<file path="src/rtl/dcache_req_arbiter.sv">
// ============================================================================
// Module  : dcache_req_arbiter
// Purpose : Round-robin sharing of one data-cache request port, with an
//           in-order ID FIFO that routes responses back to their requester.
// Revision: 1.0
// ============================================================================
`default_nettype none

module dcache_req_arbiter #(
    parameter int NUM_REQ         = 2,
    parameter int WORD_SIZE       = 32,
    parameter int ADDR_LENGTH     = 32,
    parameter int MAX_OUTSTANDING = 2
) (
    input  logic                           clk,
    input  logic                           rst_n,
    input  logic [NUM_REQ-1:0]             s_req_valid,
    input  logic [NUM_REQ*ADDR_LENGTH-1:0] s_req_addr,
    input  logic [NUM_REQ*WORD_SIZE-1:0]   s_req_wdata,
    input  logic [NUM_REQ-1:0]             s_req_write,
    input  logic [NUM_REQ*3-1:0]           s_req_size,
    output logic [NUM_REQ-1:0]             s_req_ready,
    output logic [NUM_REQ-1:0]             s_resp_valid,
    output logic [WORD_SIZE-1:0]           s_resp_rdata,
    output logic                           m_req_valid,
    output logic [ADDR_LENGTH-1:0]         m_req_addr,
    output logic [WORD_SIZE-1:0]           m_req_wdata,
    output logic                           m_req_write,
    output logic [2:0]                     m_req_size,
    input  logic                           m_req_ready,
    input  logic                           m_resp_valid,
    input  logic [WORD_SIZE-1:0]           m_resp_rdata,
    output logic                           err_orphan_resp
);

    localparam int IDW = (NUM_REQ > 1) ? $clog2(NUM_REQ) : 1;
    localparam int PW  = $clog2(MAX_OUTSTANDING) + 1;
    localparam int AW  = (MAX_OUTSTANDING > 1) ? $clog2(MAX_OUTSTANDING) : 1;

    typedef enum logic [0:0] {
        ST_ARB  = 1'b0,
        ST_HOLD = 1'b1
    } state_t;

    state_t          r_state;
    logic [IDW-1:0]  r_rr_ptr;
    logic [IDW-1:0]  r_hold_id;
    logic [IDW-1:0]  r_fifo [MAX_OUTSTANDING];
    logic [PW-1:0]   r_wr_ptr;
    logic [PW-1:0]   r_rd_ptr;
    logic            r_orphan;

    logic [IDW-1:0]  w_grant;
    logic            w_sel;
    logic            w_full;
    logic            w_empty;
    logic            w_mvalid;
    logic            w_accept;
    logic            w_pop;
    logic [AW-1:0]   w_wr_idx;
    logic [AW-1:0]   w_rd_idx;
    logic [IDW-1:0]  w_head_id;

    // Lowest search offset from rr_ptr wins: iterate downward so it is written last.
    always_comb begin
        w_grant = '0;
        w_sel   = 1'b0;
        if (r_state == ST_HOLD) begin
            w_grant = r_hold_id;
            w_sel   = s_req_valid[r_hold_id];
        end else begin
            for (int k = NUM_REQ - 1; k >= 0; k--) begin
                if (s_req_valid[(int'(r_rr_ptr) + k) % NUM_REQ]) begin
                    w_grant = IDW'((int'(r_rr_ptr) + k) % NUM_REQ);
                    w_sel   = 1'b1;
                end
            end
        end
    end

    // Pointers carry a wrap bit; full when they differ only in that bit.
    assign w_full    = ((r_wr_ptr ^ r_rd_ptr) == PW'(MAX_OUTSTANDING));
    assign w_empty   = (r_wr_ptr == r_rd_ptr);
    assign w_wr_idx  = AW'(r_wr_ptr % PW'(MAX_OUTSTANDING));
    assign w_rd_idx  = AW'(r_rd_ptr % PW'(MAX_OUTSTANDING));
    assign w_head_id = r_fifo[w_rd_idx];

    assign w_mvalid = rst_n && w_sel && !w_full;
    assign w_accept = w_mvalid && m_req_ready;
    assign w_pop    = rst_n && m_resp_valid && !w_empty;

    assign m_req_valid  = w_mvalid;
    assign s_req_ready  = w_accept ? (NUM_REQ'(1) << w_grant) : '0;
    assign s_resp_valid = w_pop ? (NUM_REQ'(1) << w_head_id) : '0;
    assign s_resp_rdata = m_resp_rdata;

    always_comb begin
        m_req_addr  = '0;
        m_req_wdata = '0;
        m_req_write = 1'b0;
        m_req_size  = '0;
        if (rst_n && w_sel) begin
            m_req_addr  = s_req_addr[w_grant*ADDR_LENGTH +: ADDR_LENGTH];
            m_req_wdata = s_req_wdata[w_grant*WORD_SIZE +: WORD_SIZE];
            m_req_write = s_req_write[w_grant];
            m_req_size  = s_req_size[w_grant*3 +: 3];
        end
    end

    assign err_orphan_resp = r_orphan;

    always_ff @(posedge clk) begin
        if (w_accept) begin
            r_fifo[w_wr_idx] <= w_grant;
        end
    end

    always_ff @(posedge clk or negedge rst_n) begin
        if (!rst_n) begin
            r_state   <= ST_ARB;
            r_rr_ptr  <= '0;
            r_hold_id <= '0;
            r_wr_ptr  <= '0;
            r_rd_ptr  <= '0;
            r_orphan  <= 1'b0;
        end else begin
            if (w_accept) begin
                r_wr_ptr <= r_wr_ptr + 1'b1;
                r_rr_ptr <= IDW'((int'(w_grant) + 1) % NUM_REQ);
            end
            if (w_pop) begin
                r_rd_ptr <= r_rd_ptr + 1'b1;
            end
            if (m_resp_valid && w_empty) begin
                r_orphan <= 1'b1;
            end
            case (r_state)
                ST_ARB: begin
                    if (w_mvalid && !m_req_ready) begin
                        r_hold_id <= w_grant;
                        r_state   <= ST_HOLD;
                    end
                end
                ST_HOLD: begin
                    // Locked requester withdrew: release the lock without a push.
                    if (w_accept || !w_sel) begin
                        r_state <= ST_ARB;
                    end
                end
                default: r_state <= ST_ARB;
            endcase
        end
    end

endmodule

`default_nettype wire

</file>
<file path="config.mk">
export PLATFORM = ihp-sg13g2
export DESIGN_NAME = dcache_req_arbiter
export DESIGN_NICKNAME = d
export VERILOG_FILES = /design/src/rtl/dcache_req_arbiter.sv
export SDC_FILE = /design/constraint.sdc
export NUM_CORES = 1
export LEC_CHECK = 0
export BUFFER_PORTS_ARGS = -buffer_cell sg13g2_buf_2
export CELL_PAD_IN_SITES_DETAIL_PLACEMENT = 1
export CELL_PAD_IN_SITES_GLOBAL_PLACEMENT = 2
export CORE_MARGIN = 30
export CORE_UTILIZATION = 16
export DETAILED_ROUTE_END_ITERATION = 8
export PLACE_DENSITY_LB_ADDON = 0.1
export SETUP_SLACK_MARGIN = 0.5
export SKIP_CTS_REPAIR_TIMING = 1
export SLEW_MARGIN = 20
export SYNTH_ARGS = -nofsm -noshare
export SYNTH_HDL_FRONTEND = slang
export SYNTH_SLANG_ARGS = --single-unit
</file>
<file path="constraint.sdc">
create_clock -name clk -period 2.5 [get_ports clk]
set_input_delay 0.125 -clock clk [delete_from_list [all_inputs] [get_ports clk]]
set_output_delay 0.125 -clock clk [all_outputs]
set_load 0.02 [all_outputs]
</file>
### Word-level counts from Yosys, hierarchy flattened

Memory sizes are Yosys's and may differ from the RTL's.
Index checks and enable logic that the tools add are counted.

* register bits after elaboration: 8
* memory bits (writable): 2
* input bits: 174
* output and inout bits: 106
* word-level logic and storage cells: 65
* memories kept: 1

* $add $sub $neg: 4
* multiply operators: 1
* $lt $le $gt $ge: 4
* eq/ne operators: 2
* shift-type cells: 5
* mux-type cells: 26
* bitwise logic cells: 3
* reductions and logical operators: 13

Memories
* r_fifo: words 2, bits a word 1, read ports 1, clocked after memory_dff 0, wr ports 1, line 48 `logic [IDW-1:0] r_fifo [MAX_OUTSTANDING];`

Operators with widths (number)
* 64-bit by 7-bit variable part select with 32-bit output: 2
* 32-bit 2-to-1 mux: 2
* 1-bit 2-to-1 mux: 20
* 1-bit logical AND: 7
* 1-bit by 2-bit less-than comparator with 1-bit output (second input constant): 3
* 6-bit by 4-bit variable part select with 3-bit output: 1
* 2-bit by 1-bit adder with 2-bit output (second input constant): 2
* 1-bit zero test: 4
* 2-bit 2-to-1 mux: 2
* 1-bit by 1-bit << shifter with 2-bit output (first input constant): 2
* 2-bit by 3-bit less-than comparator with 1-bit output (second input constant): 1
* 1-bit by 2-bit multiplier with 3-bit output (second input constant): 1
* 3-bit 2-to-1 mux: 1
* 1-bit adder (second input constant): 2
* 2-bit equality test: 1
* 2-bit equality test (second input constant): 1
* 1-bit one-hot mux with 2 select lines: 1
* 2-bit AND reduction: 1
* 2-bit XOR: 1
* 1-bit bitwise AND (first input constant): 1
* 1-bit logical OR: 1
* 1-bit inverter: 1

### Logic depth before layout (Yosys ltp)

Gate-level depths: netlist of run 1.

* depth in word-level cells: 14
* gate-level depth with buffers: 7
* depth with buffers taken out: 4

### Worst setup path after synthesis of run 1

Ideal clock, no wire load.

* path type: register to output
* start: register r_state
* end: output port m_req_addr[0]
* data arrival time: 926 ps
* required time: 2375 ps
* path slack: 1449 ps
* cell stages (with the launch flop): 7
* cell sequence: dfrbpq_1 and2_1 buf_2 buf_2 buf_1 o21ai_1 a21oi_1

* longest elaborated chain between the ends: 3

Ends and longest elaborated chain
* start: declaration: line 45 `state_t r_state;`
* start signal: assignment: line 120 `r_state <= ST_ARB;`
* start signal: assignment: line 141 `r_state <= ST_HOLD;`
* start signal: assignment: line 147 `r_state <= ST_ARB;`
* 1-bit 2-to-1 mux: line 68 `if (r_state == ST_HOLD) begin`
* 64-bit by 7-bit variable part select with 32-bit output or 1-bit logical AND (tied branches): line 103, 102
* 32-bit 2-to-1 mux (*): line 102 `if (rst_n && w_sel) begin`
* end: declaration: line 26 `output logic [ADDR_LENGTH-1:0] m_req_addr,`

Mark *: on every way between the ends. The rest lies on a longest branch, timed or not.

### Worst setup path after layout of run 1

* start: register r_state
* end: output port m_req_wdata[8]

* longest elaborated chain between the ends: 3

Ends and longest elaborated chain
* 1-bit 2-to-1 mux: line 68
* 64-bit by 7-bit variable part select with 32-bit output or 1-bit logical AND (tied branches): line 104, 102
* 32-bit 2-to-1 mux (*): line 102
* end: declaration: line 27 `output logic [WORD_SIZE-1:0] m_req_wdata,`

Marked as above.

==> flow_summary_export.csv, run 1 <==
group,metric,value,unit
critical_path,arrival,1450,ps
final_layout,total_area_of_multi_input_combinational_cells,0.00232,sq mm
sta,drv_fanout,0,
critical_path,worst_path_dominant_cell_family,"buffers and inverters",
sta,final_hold_viol_count,0,
placement,pre_cts_slack,1000,ps
sta,slew_headroom,87.0,%
synthesis,post_synth_num_cell_types,22,
final_layout,areaGrowthSynthToFinish,55.8,%
route,wl,19.8,mm
sta,post_layout_min_period,1570,ps
critical_path,critPathSlowestCell,"sg13g2_dfrbpq_1",
hold_path,timing.hold.worst.class,"in2reg",
global_route,global_route.overflow_total,0,
final_layout,post_route_cells_drive_above_1_share,41.6,%
sta,tightestPinTransition,327,ps
synthesis,post_synthesis_cells,334,
global_route,maximum_number_of_pins_on_one_net_before_global_route_repair,9,
synthesis,mappedNetlistArea,0.00341,sq mm
sta,totalNegativeSetupSlack,0,ps
pwr,power.leakage,945,nW
route,first_iter_violations,169,
critical_path,path_common_cell,"sg13g2_buf_1",
cts,root_buffer_master,"sg13g2_buf_8",
route,firstDrtPassIters,4,
placement,dp_hpwl,17.8,mm
route,ant_nets,0,
placement,port_buffers,215,
run,drv.max_cap_violation_count,0,
pwr,design_power_total,1.76,mW
final_layout,antenna_cells_inserted,0,
cts,clockBufferDepth,2,
sta,layout_worst_path_cycle_share,62.9,%
critical_path,setup.worst_path.start_class,"flop",
pwr,power_density,331,mW/mm^2
route,vias,3009,
sta,fmax,636,MHz
critical_path,crit_chain,"inv_1 -> and3_1 -> buf_1 -> buf_4 -> buf_1 -> o21ai_1 -> a21oi_1 -> buf_2",
floorplanning,chipHeight,206,um
floorplanning,top_level_ports,280,
sta,finalClockSkew,1.25,ps
floorplanning,taps,0,
floorplanning,dieArea,0.0424,sq mm
cts,tritoncts,"done",
floorplanning,start_util,16.3,%
route,wl_per_cell,36.7,um
floorplanning,horiz_die_dim,206,um
global_route,track_usage,5.84,%
run_status,outcome,"finished, final reports clean",
cts,clkTransAtPathRegs,20,ps
final_layout,finalInstanceArea,0.00531,sq mm
synthesis,register_bit_total_from_synthesis,10,
synthesis,syn-mean-instance-area,10.2,sq um
sta,finalSetupViolations,0,
cts,clk_latency,120,ps
route,via_per_inst,5.58,
global_route,grt_pass1_vias,3301,
final_layout,regArea,490,sq um
critical_path,setup.worst_path.end_class,"output port",
critical_path,crit_required,2380,ps
synthesis,synth_sequential_area_ratio,14.4,%
cts,cts_htree_levels,1,
critical_path,timing.setup.critical_path_class,"reg2out",
synthesis,yosysWarnings,1,
critical_path,critical_path.max_fanout,8,
global_route,wire_length_of_the_first_global_routing_pass,27.1,mm
floorplanning,core,0.0209,sq mm
critical_path,longest_individual_stage_delay_on_the_worst_path,210,ps
final_layout,finalNetCount,715,
placement,place_area,0.00524,sq mm
placement,gp_congestion,0.581,
cts,cts_sink_cnt,10,
sta,setup_ws,928,ps
final_layout,fillerInstances,1726,
sta,timing_max_transition_violations_final,0,
cts,cts_buffers,3,
route,dr_drc_count,0,
global_route,initial_antenna_violation_count,0,
sta,rsz0062_at_grt,"no",
floorplanning,row_count,38,
critical_path,timing.critical_path.buf_inv,5,
pwr,irDropWorstVdd,2.77,mV
where the power goes:
| part | internal (mW) | switching, mW | total [mW] |
|---|---|---|---|
| Sequential | 0.312 | 0.0437 | 0.355 |
| Clock | 0.0881 | 0.0373 | 0.126 |
| Combinational | 0.491 | 0.782 | 1.27 |
| Total | 0.891 | 0.863 | 1.76 |
worst paths after layout:
check | startpoint | cells past startpoint | slack [ps] | end
worst max-delay path | r_state | 8 | 930 | m_req_wdata[8]
worst min-delay path | m_resp_valid | 3 | 200 | err_orphan_resp
worst max register to register | r_state | 5 | 1310 | r_rr_ptr
worst min register to register | err_orphan_resp | 1 | 280 | err_orphan_resp
max in group asynchronous | rst_n | 2 | 2020 | err_orphan_resp
min in group asynchronous | rst_n | 2 | 450 | r_rr_ptr
worst min-delay path, stage by stage:
cell and delay [ps]:
sg13g2_buf_2 60, sg13g2_nand3_1 50, sg13g2_nand2b_1 50
per-layer routing:
metal | GRT usage (%) | vias to the layer above | wire length, um
Metal4 | 0.104 | 0 | 91
Metal3 | 9.31 | 28 | 8820
Metal5 | 0 | - | 0
Metal2 | 14.5 | 1406 | 10900
Metal1 | - | 1575 | -
cells in the mapped netlist:
| cell type | n | area share [%] |
|---|---|---|
| sg13g2_xor2_1 | 2 | 0.85 |
| sg13g2_nor4_1 | 1 | 0.32 |
| sg13g2_inv_1 | 4 | 0.64 |
| sg13g2_xnor2_1 | 5 | 2.1 |
| sg13g2_buf_4 | 1 | 0.43 |
| sg13g2_nand2_2 | 1 | 0.32 |
| sg13g2_nand3_1 | 72 | 19 |
| sg13g2_nand3b_1 | 1 | 0.37 |
| sg13g2_mux2_1 | 5 | 2.7 |
| sg13g2_o21ai_1 | 70 | 19 |
| sg13g2_a21oi_1 | 69 | 18 |
| sg13g2_dfrbpq_1 | 10 | 14 |
| sg13g2_nand2_1 | 6 | 1.3 |
| sg13g2_tiehi | 1 | 0.21 |
| sg13g2_and3_1 | 2 | 0.75 |
| sg13g2_and2_1 | 3 | 0.80 |
| sg13g2_nand2b_1 | 4 | 1.1 |
| sg13g2_nor2_1 | 5 | 1.1 |
| sg13g2_buf_8 | 1 | 0.69 |
| sg13g2_buf_2 | 10 | 2.7 |
| sg13g2_buf_1 | 60 | 13 |
| sg13g2_a221oi_1 | 1 | 0.43 |
final cells by class:
| type | instances | share of cell area [%] |
|---|---|---|
| Timing Repair Buffer | 273 | 45.0 |
| Multi-Input combinational cell | 247 | 43.8 |
| Tie cell | 2 | 0.274 |
| Inverter | 4 | 0.410 |
| Sequential cell | 10 | 9.23 |
| Clock buffer | 3 | 1.33 |
kinds of logic after synthesis:
group	synth area share, %
compound gates	37.4
simple gates	25.1
buf+inv	17.2
flops	14.4
xor+xnor	2.98
mux	2.66
other cells	0.213
stage by stage:
step | hold WS, ps | std cells | util (%)
floorplan | 222 | 335 | -
global placement | 250 | 536 | 25.1
detailed placement | 250 | 536 | 25.1
CTS | 202 | 539 | 25.4
global route | 224 | 539 | 25.4
finish | 203 | 539 | 25.4
flip-flops by register name, summed over array words and instances, names as in the netlist:
| signal | count |
|---|---|
| err_orphan_resp | 1 |
| r_fifo | 2 |
| r_hold_id | 1 |
| r_rd_ptr | 2 |
| r_rr_ptr | 1 |
| r_state | 1 |
| r_wr_ptr | 2 |
placed cells by master (no fill, tap or decap):
master,instances
sg13g2_buf_2,219
sg13g2_nand3_1,72
sg13g2_o21ai_1,70
sg13g2_a21oi_1,69
sg13g2_buf_1,53
sg13g2_dfrbpq_1,10
sg13g2_nand2_1,6
sg13g2_xnor2_1,5
sg13g2_mux2_1,5
sg13g2_nor2_1,5
sg13g2_inv_1,4
sg13g2_nand2b_1,4
sg13g2_and2_1,3
sg13g2_buf_8,3
sg13g2_and3_1,2
sg13g2_xor2_1,2
sg13g2_tiehi,2
sg13g2_a221oi_1,1
sg13g2_nand2_2,1
sg13g2_nand3b_1,1
sg13g2_nor4_1,1
sg13g2_buf_4,1
(Power assumes the default switching activity.)
==> inputs of run 2 (changes only) <==
- CORE_UTILIZATION: 16 -> 14
- clock period: 2.5 -> 1.42 ns (I/O delays scaled with it)
==> run 2 against run 1 <==
  * Clock-buffer cell count stayed put
  * First-iteration DRC count is 18% lower
  * Sequential share of layout area is 2.5 points lower
==> flow_summary_export.csv, run 2 (same netlist as run 1, synthesis figures left out) <==
group,metric,value,unit
run_status,outcome,"finished, final reports clean",
final_layout,layout.cells.most_common_list,"sg13g2_buf_2 (194), sg13g2_nand3_1 (72), sg13g2_o21ai_1 (70)",
route,dr_drc_count,0,
cts,cts_buffers,3,
route,wl_per_cell,36.9,um
floorplanning,start_util,14.1,%
placement,dp_hpwl,18.7,mm
route,top_layer,"Metal4",
sta,layout_worst_path_cycle_share,83.2,%
critical_path,crit_chain,"inv_2 -> nand3_1 -> buf_8 -> buf_16 -> buf_16 -> buf_16 -> nand3_1 -> a21oi_2 -> buf_8",
critical_path,critPathSlowestCell,"sg13g2_dfrbpq_2",
sta,finalClockSkew,0.826,ps
route,wl_metal3,9.22,mm
critical_path,r2r_cells,5,
sta,post_layout_min_period,1180,ps
hold_path,min_delay_worst_endpoint,"err_orphan_resp",
route,via_per_inst,5.44,
critical_path,arrival,1110,ps
sta,fmax,847,MHz
floorplanning,top_level_ports,280,
final_layout,areaGrowthSynthToFinish,118,%
route,ant_nets,0,
final_layout,biggestRegsByFlops,"r_fifo (2), r_rd_ptr (2), r_wr_ptr (2)",
final_layout,post_route_cells_drive_above_1_share,61.5,%
sta,finalSetupViolations,0,
sta,timing_max_transition_violations_final,0,
critical_path,critical_path.max_fanout,7,
critical_path,path_common_cell,"sg13g2_buf_16",
sta,final_hold_viol_count,0,
pwr,design_power_total,4.64,mW
critical_path,timing.setup.critical_path_class,"reg2out",
placement,numPlacedInstances,548,
final_layout,fillerInstances,1854,
cts,tritoncts,"done",
floorplanning,horiz_die_dim,216,um
global_route,wire_length_of_the_first_global_routing_pass,28.7,mm
global_route,track_usage,5.61,%
hold_path,worstHoldPathCells,3,
pwr,irDropWorstVdd,6.58,mV
placement,port_buffers,215,
global_route,initial_antenna_violation_count,0,
floorplanning,dieArea,0.0467,sq mm
hold_path,min_from,"m_resp_valid",
route,wl,21.6,mm
floorplanning,core,0.0241,sq mm
route,detailroute.wirelength.metal4,123,um
cts,root_buffer_master,"sg13g2_buf_8",
route,routedLengthmetal2,12.2,mm
critical_path,rr_startpoint,"r_wr_ptr[1]",
global_route,global_route.overflow_total,0,
critical_path,setup.worst_path.start_class,"flop",
placement,place_area,0.00583,sq mm
floorplanning,row_count,41,
final_layout,layout_commonest_cell,"sg13g2_buf_2",
cts,cts_htree_levels,1,
critical_path,r2r_slack,380,ps
route,firstDrtPassIters,4,
global_route,maximum_number_of_pins_on_one_net_before_global_route_repair,9,
floorplanning,chipHeight,216,um
floorplanning,taps,0,
pwr,power.leakage,1070,nW
pwr,power_density,626,mW/mm^2
route,first_iter_violations,139,
sta,slew_headroom,90.4,%
final_layout,layoutNonFillerInstCount,585,
critical_path,longest_individual_stage_delay_on_the_worst_path,200,ps
critical_path,setup.worst_path.end_class,"output port",
sta,rsz0062_at_grt,"yes",
placement,gp_congestion,0.580,
hold_path,timing.hold.worst.class,"in2reg",
sta,drv_fanout,0,
global_route,grt_pass1_vias,3339,
final_layout,finalNetCount,761,
sta,setup_ws,239,ps
final_layout,antenna_cells_inserted,0,
critical_path,crit_required,1350,ps
cts,clockBufferDepth,2,
run,drv.max_cap_violation_count,0,
cts,clkTransAtPathRegs,30,ps
sta,tightestPinTransition,242,ps
placement,pre_cts_slack,135,ps
cts,cts_sink_cnt,10,
cts,clk_latency,120,ps
critical_path,rr_endpoint,"r_wr_ptr[1]",
final_layout,finalInstanceArea,0.00742,sq mm
route,vias,3182,
run 2: how the worst max path moves through the flow:
stage / start / to / slack [ps] / depth (start not counted)
finish: r_state / m_req_addr[0] / 240 / 9
global route: r_rr_ptr / m_req_wdata[20] / 170 / 9
CTS: r_state / m_req_addr[9] / -10 / 7
detailed placement: r_state / m_req_addr[9] / 130 / 7
global placement: r_rr_ptr / m_req_wdata[8] / 230 / 7
floorplan: r_rd_ptr[0] / r_fifo[1] / 440 / 4
run 2: worst max-delay path, delay by kind of cell (launching register included):
family / cells / cell delay, ps
buffers and inverters: 6 / 490
flip-flops: 1 / 200
AND/OR/NAND/NOR: 2 / 190
AO/OA/AOI/OAI: 1 / 80
run 2: metrics by stage:
stage                     hold slack, ps  TNS (ps)  utilization [%]
after floorplan                      168         0                -
after global placement               142         0             24.1
after CTS                            123     -11.2             24.5
after global routing                 133         0             30.8
final                                124         0             30.8
after detailed placement             142         0             24.2
run 2: metal layers:
metal | vias up | track usage (%)
Metal1 | 1671 | -
Metal2 | 1477 | 14.1
Metal3 | 34 | 8.86
Metal5 | - | 0
Metal4 | 0 | 0.0460
run 2: cell type report:
type / instances / area [sq um] / share of cell area (%)
multi-input cells: 247 / 2700 / 36.3
tie cells: 2 / 14.5 / 0.196
repair buffers: 319 / 4120 / 55.4
flip-flops and latches: 10 / 501 / 6.75
inverters: 4 / 25.4 / 0.342
clock buffers: 3 / 70.8 / 0.953
run 2: where the power goes:
part           total (mW)  switching [mW]  internal, mW
Clock               0.229          0.0731         0.155
Sequential          0.625          0.0606         0.564
Combinational        3.79            1.81          1.98
